[config.mk]
export PLATFORM = ihp-sg13g2
export DESIGN_NAME = frame_arbiter_flat
export DESIGN_NICKNAME = d
export VERILOG_FILES = /design/src/rtl/frame_arbiter_if.sv /design/src/rtl/frame_arbiter.sv /design/src/flat_wrapper.sv
export SDC_FILE = /design/constraint.sdc
export NUM_CORES = 1
export LEC_CHECK = 0
export BUFFER_PORTS_ARGS = -buffer_cell sg13g2_buf_2
export CAP_MARGIN = 20
export CORE_AREA = 24 24 304 307
export CTS_CLUSTER_DIAMETER = 40
export DETAILED_ROUTE_END_ITERATION = 7
export DIE_AREA = 0 0 328 331
export MAX_ROUTING_LAYER = Metal4
export PLACE_DENSITY = 0.45
export SKIP_LAST_GASP = 1
export SLEW_MARGIN = 20
export SYNTH_ARGS = -nofsm -noshare
export SYNTH_HDL_FRONTEND = slang
export SYNTH_SLANG_ARGS = --single-unit
[constraint.sdc]
create_clock -name clk -period 14.1 [get_ports clk]
set_input_delay 3.525 -clock clk [delete_from_list [all_inputs] [get_ports clk]]
set_output_delay 3.525 -clock clk [all_outputs]
set_load 0.02 [all_outputs]
[src/rtl/frame_arbiter_if.sv]
// Bus bundle for frame_arbiter: two row-write requesters, swap control and
// the scanner-facing frame/row outputs.
interface frame_arbiter_if;
  // req_x is held with row_x/data_x stable until gnt_x; the row write takes
  // effect on the rising edge where req_x and gnt_x are both high, and gnt_x
  // is a combinational function of req_a, req_b and the priority register.
  logic         req_a;
  logic [2:0]   row_a;
  logic [15:0]  data_a;
  logic         gnt_a;
  logic         req_b;
  logic [2:0]   row_b;
  logic [15:0]  data_b;
  logic         gnt_b;
  logic         swap_req;
  logic         swap_done;
  logic [127:0] frame;
  logic         row_tick;
  logic [2:0]   row_idx;

  modport master (
    output req_a, row_a, data_a, req_b, row_b, data_b, swap_req,
    input  gnt_a, gnt_b, swap_done, frame, row_tick, row_idx
  );

  modport slave (
    input  req_a, row_a, data_a, req_b, row_b, data_b, swap_req,
    output gnt_a, gnt_b, swap_done, frame, row_tick, row_idx
  );
endinterface

[src/rtl/frame_arbiter.sv]
// Double-buffered 8x16 frame store: round-robin row writes into the back
// buffer, tear-free front/back exchange at frame boundaries, row scan timing.
module frame_arbiter #(
  parameter int unsigned SCAN_DIV = 1000
) (
  input logic           clk,
  input logic           rst,
  frame_arbiter_if.slave bus
);

  localparam logic [15:0] LAST_CNT = 16'(SCAN_DIV - 1);

  logic [127:0] buf0;
  logic [127:0] buf1;
  logic         sel;
  logic         prio_b;
  logic         pending;
  logic         swap_done_q;
  logic [15:0]  scan_cnt;
  logic [2:0]   row_idx_q;

  logic         gnt_a;
  logic         gnt_b;
  logic         wr_en;
  logic [2:0]   wr_row;
  logic [15:0]  wr_data;
  logic [6:0]   wr_lsb;
  logic         row_tick;
  logic         frame_end;
  logic         swap_now;

  always_comb begin
    gnt_a     = 1'b0;
    gnt_b     = 1'b0;
    wr_en     = 1'b0;
    wr_row    = bus.row_a;
    wr_data   = bus.data_a;
    wr_lsb    = '0;
    row_tick  = 1'b0;
    frame_end = 1'b0;
    swap_now  = 1'b0;

    // Grants are forced low during reset so no write can race the clear.
    if (!rst) begin
      gnt_a = bus.req_a && (!bus.req_b || !prio_b);
      gnt_b = bus.req_b && (!bus.req_a ||  prio_b);
    end
    wr_en = gnt_a || gnt_b;
    if (gnt_b) begin
      wr_row  = bus.row_b;
      wr_data = bus.data_b;
    end
    // Row 0 sits in the top 16 bits of the frame.
    wr_lsb = {3'd7 - wr_row, 4'd0};

    row_tick  = (scan_cnt == LAST_CNT);
    frame_end = row_tick && (row_idx_q == 3'd7);
    swap_now  = frame_end && (pending || bus.swap_req);
  end

  always_ff @(posedge clk or posedge rst) begin
    if (rst) begin
      buf0        <= '0;
      buf1        <= '0;
      sel         <= 1'b0;
      prio_b      <= 1'b0;
      pending     <= 1'b0;
      swap_done_q <= 1'b0;
      scan_cnt    <= '0;
      row_idx_q   <= '0;
    end else begin
      // The write uses the pre-toggle sel, so a write on the swap edge lands
      // in the buffer that becomes the new front.
      if (wr_en) begin
        if (sel) buf0[wr_lsb +: 16] <= wr_data;
        else     buf1[wr_lsb +: 16] <= wr_data;
      end

      if (gnt_a)      prio_b <= 1'b1;
      else if (gnt_b) prio_b <= 1'b0;

      scan_cnt <= row_tick ? 16'd0 : scan_cnt + 16'd1;
      if (row_tick) row_idx_q <= row_idx_q + 3'd1;

      if (swap_now) begin
        sel     <= ~sel;
        pending <= 1'b0;
      end else if (bus.swap_req) begin
        pending <= 1'b1;
      end
      swap_done_q <= swap_now;
    end
  end

  assign bus.gnt_a     = gnt_a;
  assign bus.gnt_b     = gnt_b;
  assign bus.frame     = sel ? buf1 : buf0;
  assign bus.row_tick  = row_tick;
  assign bus.row_idx   = row_idx_q;
  assign bus.swap_done = swap_done_q;

endmodule

[src/flat_wrapper.sv]
// flat-port wrapper written by rule: the top's interface ports become plain ports
module frame_arbiter_flat 
#(
  parameter int unsigned SCAN_DIV = 1000
)
  (clk, rst, bus_req_a, bus_row_a, bus_data_a, bus_req_b, bus_row_b, bus_data_b, bus_swap_req, bus_gnt_a, bus_gnt_b, bus_swap_done, bus_frame, bus_row_tick, bus_row_idx);
  frame_arbiter_if bus_i ();
  input logic clk;
  input logic rst;
  input wire logic [$bits(bus_i.req_a)-1:0] bus_req_a;
  input wire logic [$bits(bus_i.row_a)-1:0] bus_row_a;
  input wire logic [$bits(bus_i.data_a)-1:0] bus_data_a;
  input wire logic [$bits(bus_i.req_b)-1:0] bus_req_b;
  input wire logic [$bits(bus_i.row_b)-1:0] bus_row_b;
  input wire logic [$bits(bus_i.data_b)-1:0] bus_data_b;
  input wire logic [$bits(bus_i.swap_req)-1:0] bus_swap_req;
  output wire logic [$bits(bus_i.gnt_a)-1:0] bus_gnt_a;
  output wire logic [$bits(bus_i.gnt_b)-1:0] bus_gnt_b;
  output wire logic [$bits(bus_i.swap_done)-1:0] bus_swap_done;
  output wire logic [$bits(bus_i.frame)-1:0] bus_frame;
  output wire logic [$bits(bus_i.row_tick)-1:0] bus_row_tick;
  output wire logic [$bits(bus_i.row_idx)-1:0] bus_row_idx;
  assign bus_i.req_a = bus_req_a;
  assign bus_i.row_a = bus_row_a;
  assign bus_i.data_a = bus_data_a;
  assign bus_i.req_b = bus_req_b;
  assign bus_i.row_b = bus_row_b;
  assign bus_i.data_b = bus_data_b;
  assign bus_i.swap_req = bus_swap_req;
  assign bus_gnt_a = bus_i.gnt_a;
  assign bus_gnt_b = bus_i.gnt_b;
  assign bus_swap_done = bus_i.swap_done;
  assign bus_frame = bus_i.frame;
  assign bus_row_tick = bus_i.row_tick;
  assign bus_row_idx = bus_i.row_idx;
  frame_arbiter #(.SCAN_DIV(SCAN_DIV)) u_core (.clk(clk), .rst(rst), .bus(bus_i));
endmodule
; ---- Yosys cells after proc, flatten, opt, wreduce, memory -nomap -nowiden
; Cells that the tools add are included.
[op_classes]
mux = 12
n_eq_ne = 2
n_bitwise = 1
n_shift = 2
n_reduce_logical = 15
add_sub_neg = 4
[op_table]
columns = operator, count
row1 = 128-bit bitwise mux, 2
row2 = 128-bit two-way mux, 1
row3 = "16-bit by 9-bit variable shift with 128-bit output, first input constant", 1
row4 = 16-bit by 9-bit indexed part select with 128-bit output, 1
row5 = 16-bit two-way mux, 2
row6 = "16-bit by 1-bit adder with 16-bit output, second input constant", 1
row7 = "16-bit by 10-bit equality test with 1-bit output, second input constant", 1
row8 = 7-bit negator with 9-bit output, 1
row9 = 1-bit two-way mux, 6
row10 = 1-bit logical AND, 4
row11 = 1-bit logical OR, 4
row12 = 2-bit AND reduction, 2
row13 = 2-bit nonzero test, 2
row14 = "3-bit by 1-bit adder with 3-bit output, second input constant", 1
row15 = "3-bit equality test, second input constant", 1
row16 = 1-bit zero test, 3
row17 = 3-bit two-way mux, 1
row18 = "3-bit subtractor, first input constant", 1
row19 = 1-bit NOT, 1
[word_totals]
elab_cells = 44
register_bits = 279
out_inout_bits = 135

; ---- Depth between registers and ports, before layout
; Gate-level depths: netlist (run 1).
[logic_depth]
word_depth = 9
depth_mapped = 8
ltp_nobuf = 5

; ---- Least setup slack after synthesis (run 1)
; No wires, ideal clock.
[synth_timing]
kind = input to output
from = input port rst
to = output port bus_gnt_a
required_time_ps = 10575
path_stages = 3
path_buffers = 0
arrival_ps = 8295
path_slack_ps = 2280
cell_sequence = inv_1 nand2_1 a21oi_1
[synth_between]
elab_chain_cells = 1
[synth_lines]
columns = item, line_no
row1 = start: declaration, flat_wrapper.sv:9  ; input logic rst;
row2 = 1-bit two-way mux, frame_arbiter.sv:44  ; if (!rst) begin
row3 = end: declaration, flat_wrapper.sv:17  ; output wire logic [$bits(bus_i.gnt_a)-1:0] bus_gnt_a;
; No other way between the ends.

; ---- Worst setup path after layout (run 1)
[layout_timing]
from = input port rst
to = output port bus_gnt_b
[layout_between]
elab_chain_cells = 1
[layout_lines]
columns = item, line_no
row1 = 1-bit two-way mux, frame_arbiter.sv:44
row2 = end: declaration, flat_wrapper.sv:18  ; output wire logic [$bits(bus_i.gnt_b)-1:0] bus_gnt_b;
; No other way between the ends.

==> results.toml, run 1 <==
[run_status]
status = "finished with violations"
failed_checks = "max-fanout violations"

[detailed_routing]
drc = 0
vias_per_cell = 6.06
first_iter_violations = 194
vias = 7539
drt-total-wl_mm = 48.6
drtAntennaViolNets = 0
dr_wl_metal3_mm = 24.0
drt_pass1_iterations = 4
wl_metal2_mm = 24.6
wl_per_cell_um = 39.1
wl_metal4_um = 10

[global_routing]
grt_start_max_net_pins = 17
antenna_found_initial = 0
metal4_usage = 0
grt_pass1_wl_mm = 70.7
grt.busiest_layer = "Metal2"
grtUsageTotal = 0.0816
metal3_usage = 0.106
grtUsagemetal2 = 0.132
grt_pass1_vias = 8908
overflow = 0

[sta]
setup_tns_ns = 0
final_max_slew_viol_count = 0
fin_hold_ws_ns = 0.277
fin_crit_ns = 7.67
slew_headroom = 0.649
period_share = 0.544
rsz0062_at_grt = "false"
setup_viol = 0
drv_fanout = 1
setup_ws_ns = 6.43
finalHoldViolations = 0
clock_skew_ns = 0.00661
fmax_mhz = 130
tightest_slew_ns = 0.879

[yosys]
yosysTopAreaCell = "dfrbpq_1"
postSynthRegisterBits = 279
synth_area_per_cell_um2 = 26.6
synth_top_area_frac = 0.588
synth.area.top_cells = "dfrbpq_1 (59%), mux2_1 (31%), buf_8 (1.9%)"
yosys_warnings = 1
syn_nets = 918
synth_area_um2 = 23200
ys.flop_type = "dfrbpq_1"
post_synth_num_cell_types = 30
ys_seq_area_frac = 0.588
syn_inst = 875

[worst_setup_path]
r2r_slack_ns = 11.38
critPathLaunchType = "primary input"
worstPathMaxFanout = 7
end_kind = "primary output"
cp.arrival_ns = 4.14
required_ns = 10.57
critical_path_class = "in -> out"
rr_worst_depth = 8

[cells_and_area]
mostFrequentLayoutCells = "mux2_1 (400), dfrbpq_1 (279), buf_2 (177)"
fillers = 4687
syn_to_final_growth_pct = 27.3
post-route-util = 0.378
drive_gt1_frac = 0.258
final_common_cell = "mux2_1"
diodes = 0
nets = 1232

[clock_network]
cts_buffers = 87
cts_sinks = 279
hold_buffers = 0
tritoncts = "built"
clk_pin_slew_worst_paths_ns = 0.02
cts_setup_buffers = 0
cts.path.max_buffers = 3
cts_max_level = 4
cts-root-buf = "buf_16"
post_cts_resized = 0
clk_latency_ns = 0.32

[power_and_ir_drop]
power_leakage_uw = 3.31
fin_total_pwr_uw = 2830
cellPowerDensity_nw_per_um2 = 95.6
ir_worst_vdd_uv = 672

[floorplan]
num_rows = 74
start_util = 0.297
core-area_um2 = 78300
tap_cells = 0
die_w_um = 328
die-area_um2 = 109000
ios = 178
die_h_um = 331

[run]
maxCapViolations = 0

[place]
preCtsSetupSlack_ns = 6.41
io_buffers = 177
place_hpwl_mm = 36.4
place.gp.congestion = 0.649

[hold_path]
hold_class = "reg -> reg"
hold_depth = 1
[path summary, 6_finish.rpt]
check	startpoint	endpoint
hold reg to reg	u_core.scan_cnt[0]$_DFF_PP0_	u_core.scan_cnt[0]$_DFF_PP0_
hold / removal	u_core.scan_cnt[0]$_DFF_PP0_	u_core.scan_cnt[0]$_DFF_PP0_
min in group asynchronous	rst	u_core.buf0[94]$_DFFE_PP0P_
setup / recovery	rst	bus_gnt_b
setup reg to reg	u_core.sel$_DFFE_PP0P_	u_core.buf0[49]$_DFFE_PP0P_
max in group asynchronous	rst	u_core.buf1[46]$_DFFE_PP0P_
[power breakdown]
| group | switching, µW | total [µW] | internal [µW] |
|---|---|---|---|
| clock network | 368 | 1430 | 1060 |
| registers | 40.7 | 1280 | 1240 |
| logic | 47.8 | 120 | 72.2 |
| total | 457 | 2830 | 2370 |
[logic make-up after synthesis]
kind of cell | Yosys count | synth area share
AO/OA/AOI/OAI | 10 | 0.00437
XOR/XNOR | 19 | 0.0119
buffers and inverters | 92 | 0.0505
flip-flops | 279 | 0.588
multiplexers | 402 | 0.314
AND/OR/NAND/NOR | 73 | 0.0311
[worst max-delay path, stage by stage]
cell and delay, ns:
buf_2 0.09, nand2b_2 0.16, nor2_2 0.19, buf_2 0.18
[flip-flops by register name (all words and copies together), names as in the netlist]
register / count
u_core.bus.row_idx: 3
u_core.bus.swap_done: 1
u_core.scan_cnt: 16
u_core.buf1: 128
u_core.buf0: 128
u_core.pending: 1
u_core.sel: 1
u_core.prio_b: 1
[stage by stage]
stage / instance area, µm² / cells
3_5_place_dp: 24700 / 1100
2_1_floorplan: 23200 / 875
3_3_place_gp: 24700 / 1100
5_1_grt: 29600 / 1245
4_1_cts: 29600 / 1245
6_report: 29600 / 1245
[cell type report]
cell class                 instances  area, µm²  area share
timing repair buffer             311       2580      0.0872
clock inverter                    38        272     0.00920
inverter                           6       32.7     0.00110
multi-input combinational        504       8400       0.284
clock buffer                     107       4640       0.157
sequential                       279      13700       0.462
[cells in the mapped netlist (all sizes together) (4+ instances only)]
cell type and count:
a21oi 4, buf 86, dfrbpq 279, inv 6
mux2 402, nand2 12, nand3 14, nand4 11
nor2 12, nor3 11, o21ai 6, xnor2 12
xor2 7
[per-layer routing]
layer	vias up	share of wire
Metal5	-	0
Metal4	0	0.00021
Metal3	4	0.49
Metal2	3516	0.51
Metal1	4019	-
Power figures use the tool's default switching activity.
==> run 2: changes to the inputs <==
- PLACE_DENSITY: 0.45 -> 0.47
- clock period: 14.1 -> 6.9 ns (I/O delays scaled with it)
==> results.toml, run 2 (synthesis results as in run 1) <==
[worst_setup_path]
worstPathMaxFanout = 7
cp_slowest_cell = "nor2_2"
crit_chain = "buf_2, nand2b_2, nor2_2, buf_2"
critical_path_class = "in -> out"
critPathMaxStageDelay_ns = 0.23
end_kind = "primary output"
r2r_slack_ns = 4.17
rr_worst_depth = 10
r2r-start = "u_core.sel$_DFFE_PP0P_"
r2r_end = "u_core.buf0[113]$_DFFE_PP0P_"
critPathLaunchType = "primary input"
required_ns = 5.18
cpMostUsedCell = "buf_2"
cp.arrival_ns = 2.37
setup.worst_path.start = "rst"
crit_family = "simple AND/OR/NAND/NOR gates"
path_buf_inv = 2

[floorplan]
num_rows = 74
tap_cells = 0
die_h_um = 331
die-area_um2 = 109000
start_util = 0.297
core-area_um2 = 78300
ios = 178
die_w_um = 328

[hold_path]
hp-start = "u_core.scan_cnt[0]$_DFF_PP0_"
whs_endpoint = "u_core.scan_cnt[0]$_DFF_PP0_"
hold_class = "reg -> reg"
hold_depth = 1

[place]
preCtsSetupSlack_ns = 2.79
io_buffers = 177
dpl.cell_count = 1101
place.gp.congestion = 0.660
place_hpwl_mm = 36.8

[cells_and_area]
layoutNonFillerInstCount = 1251
reg_top3 = "u_core.buf0: 128 flops, u_core.buf1: 128 flops, u_core.scan_cnt: 16 flops"
final_common_cell = "mux2_1"
fillers = 4631
mostFrequentLayoutCells = "mux2_1 (400), dfrbpq_1 (279), buf_2 (177)"
post-route-util = 0.380
syn_to_final_growth_pct = 27.9
drive_gt1_frac = 0.259
diodes = 0
nets = 1235

[sta]
period_share = 0.593
fin_crit_ns = 4.09
tightest_slew_ns = 0.687
final_max_slew_viol_count = 0
setup_tns_ns = 0
drv_fanout = 1
rsz0062_at_grt = "false"
clock_skew_ns = 0.00726
setup_ws_ns = 2.81
setup_viol = 0
slew_headroom = 0.726
fmax_mhz = 244
finalHoldViolations = 0

[clock_network]
clk_pin_slew_worst_paths_ns = 0.02
cts_sinks = 279
hold_buffers = 0
cts-root-buf = "buf_16"
cts_setup_buffers = 0
cts.path.max_buffers = 3
cts_max_level = 4
post_cts_resized = 0
cts_buffers = 89
clk_latency_ns = 0.32
tritoncts = "built"

[detailed_routing]
drt_pass1_iterations = 4
vias = 7680
drt-total-wl_mm = 48.9
vias_per_cell = 6.14
wl_per_cell_um = 39.1
first_iter_violations = 237
drc = 0
drtAntennaViolNets = 0

[run_status]
failed_checks = "max-fanout violations"
status = "finished with violations"

[global_routing]
grt_pass1_vias = 8880
grt_pass1_wl_mm = 71.3
grt_start_max_net_pins = 17
grtUsageTotal = 0.0819
antenna_found_initial = 0
overflow = 0

[power_and_ir_drop]
power_leakage_uw = 3.31
fin_total_pwr_uw = 5850
cellPowerDensity_nw_per_um2 = 197
ir_worst_vdd_uv = 2620

[run]
maxCapViolations = 0
==> run 2: per-layer routing <==
layer | track usage | wire length (µm) | vias to the layer above
Metal1 | - | - | 4042
Metal2 | 0.130 | 24000 | 3609
Metal3 | 0.109 | 24800 | 29
Metal4 | 0 | 77 | 0
Metal5 | - | 0 | -
==> run 2: worst max path at each step <==
stage | endpoint | cells past startpoint
CTS | bus_gnt_b | 4
global placement | bus_gnt_b | 4
floorplan | bus_gnt_a | 3
finish | bus_gnt_b | 4
global route | bus_frame[41] | 7
detailed placement | bus_gnt_b | 4
==> run 2: final cells by class <==
| cell class | instances | area [µm²] | share of cell area |
|---|---|---|---|
| clock buffers | 113 | 4780 | 0.161 |
| repair buffers | 312 | 2590 | 0.0870 |
| flip-flops and latches | 279 | 13700 | 0.460 |
| multi-input cells | 504 | 8400 | 0.283 |
| inverters | 6 | 34.5 | 0.00116 |
| clock inverters | 37 | 252 | 0.00849 |
==> run 2: per-stage QoR <==
step           hold slack, ns  cell area [µm²]
6_report                0.279            29700
5_1_grt                 0.297            29700
4_1_cts                 0.281            29700
3_5_place_dp            0.276            24700
3_3_place_gp            0.276            24700
2_1_floorplan           0.257            23200
==> run 2: power breakdown <==
part / switching (µW) / internal (µW) / total [µW]
combinational: 99.0 / 148 / 247
sequential: 83.9 / 2530 / 2610
clock: 764 / 2230 / 2990
==> run 3: changes to the inputs <==
- clock period: 6.9 -> 3.6 ns (I/O delays scaled with it)
==> results.toml, run 3 (synthesis results as in run 1) <==
[detailed_routing]
dr_wl_metal3_mm = 25.3
drtAntennaViolNets = 0
wl_per_cell_um = 39.6
drt_pass1_iterations = 4
drc = 0
drt-total-wl_mm = 49.5
wl_metal2_mm = 24.2
first_iter_violations = 194
vias_per_cell = 6.07
vias = 7578
wl_metal4_um = 66

[cells_and_area]
mostFrequentLayoutCells = "mux2_1 (400), dfrbpq_1 (279), buf_2 (180)"
post-route-util = 0.380
syn_to_final_growth_pct = 27.9
final_common_cell = "mux2_1"
layoutNonFillerInstCount = 1249
reg_top3 = "u_core.buf0: 128 flops, u_core.buf1: 128 flops, u_core.scan_cnt: 16 flops"
drive_gt1_frac = 0.260
diodes = 0
nets = 1235
fillers = 4676

[floorplan]
die-area_um2 = 109000
start_util = 0.297
die_w_um = 328
num_rows = 74
ios = 178
core-area_um2 = 78300
tap_cells = 0
die_h_um = 331

[place]
io_buffers = 177
place_hpwl_mm = 37.5
dpl.cell_count = 1107
place.gp.congestion = 0.659

[sta]
setup_viol = 0
tightest_slew_ns = 0.542
rsz0062_at_grt = "false"
fmax_mhz = 365
finalHoldViolations = 0
clock_skew_ns = 0.00529
setup_tns_ns = 0
period_share = 0.761
fin_crit_ns = 2.74
slew_headroom = 0.784
drv_fanout = 1
final_max_slew_viol_count = 0

[worst_setup_path]
critPathLaunchType = "primary input"
critical_path_class = "in -> out"
cp.arrival_ns = 1.84
r2r_slack_ns = 1.76
worstPathMaxFanout = 8
required_ns = 2.70
crit_chain = "buf_2, nand2b_2, nor2_2, buf_1, buf_2"
critPathMaxStageDelay_ns = 0.30
r2r_end = "u_core.buf0[103]$_DFFE_PP0P_"
cp_slowest_cell = "buf_1"
end_kind = "primary output"
setup.worst_path.start = "rst"
rr_worst_depth = 7
r2r-start = "u_core.prio_b$_DFFE_PP0P_"
cpMostUsedCell = "buf_2"

[power_and_ir_drop]
fin_total_pwr_uw = 11200
ir_worst_vdd_uv = 3810
power_leakage_uw = 3.30
cellPowerDensity_nw_per_um2 = 377

[hold_path]
whs_endpoint = "u_core.scan_cnt[0]$_DFF_PP0_"
hp-start = "u_core.scan_cnt[0]$_DFF_PP0_"
hold_class = "reg -> reg"
hold_depth = 1

[clock_network]
hold_buffers = 0
tritoncts = "built"
cts.path.max_buffers = 3
post_cts_resized = 0
cts_max_level = 4
cts-root-buf = "buf_16"
cts_sinks = 279
cts_setup_buffers = 0
cts_buffers = 83
clk_latency_ns = 0.32
clk_pin_slew_worst_paths_ns = 0.02

[run_status]
failed_checks = "max-fanout violations"
status = "finished with violations"

[global_routing]
grtUsageTotal = 0.0830
antenna_found_initial = 0
grt_pass1_vias = 9016
overflow = 0
grt_pass1_wl_mm = 71.8
grt_start_max_net_pins = 17

[run]
maxCapViolations = 0
==> run 3: cell count changes in the layout (fill, tap and decap cells not counted) <==
| cell | before | now |
|---|---|---|
| inv_1 | 22 | 16 |
| buf_1 | 135 | 138 |
| inv_2 | 17 | 14 |
| buf_2 | 177 | 180 |
| inv_4 | 4 | 5 |
==> run 3: worst max path at each step <==
stage	end	depth (start not counted)
after global routing	bus_gnt_b	5
after CTS	bus_gnt_b	5
final	bus_gnt_b	5
after detailed placement	u_core.buf0[104]$_DFFE_PP0P_	8
after floorplan	bus_gnt_a	3
after global placement	bus_gnt_b	5
==> run 3: final cells by class <==
class	count	area, µm²	share of cell area
clock buffers	113	4780	0.161
clock inverters	29	205	0.00690
inverters	6	38.1	0.00128
multi-input cells	504	8400	0.283
flip-flops and latches	279	13700	0.460
repair buffers	318	2630	0.0886
==> run 3: report_power, final <==
part	internal (µW)	total, µW	switching, µW
logic	283	474	191
clock network	4260	5710	1450
registers	4850	5010	162
==> run 3: critical path: cells and delay by family <==
kind | cells | cell delay (ns)
buffers and inverters | 3 | 0.59
and+or+nand+nor | 2 | 0.34
==> run 3: metrics by stage <==
step	setup slack, ns	hold slack (ns)	instance area [µm²]
after floorplan	0.343	0.257	23200
after global placement	0.834	0.274	24700
after detailed placement	0.804	0.273	24700
after CTS	0.804	0.278	29700
after global routing	0.745	0.296	29700
final	0.859	0.277	29700
==> run 3: layer usage <==
layer	up-vias	part of all wire	global-route usage
Metal5	-	0	-
Metal4	0	0.0013	0
Metal3	8	0.51	0.110
Metal2	3533	0.49	0.132
Metal1	4037	-	-
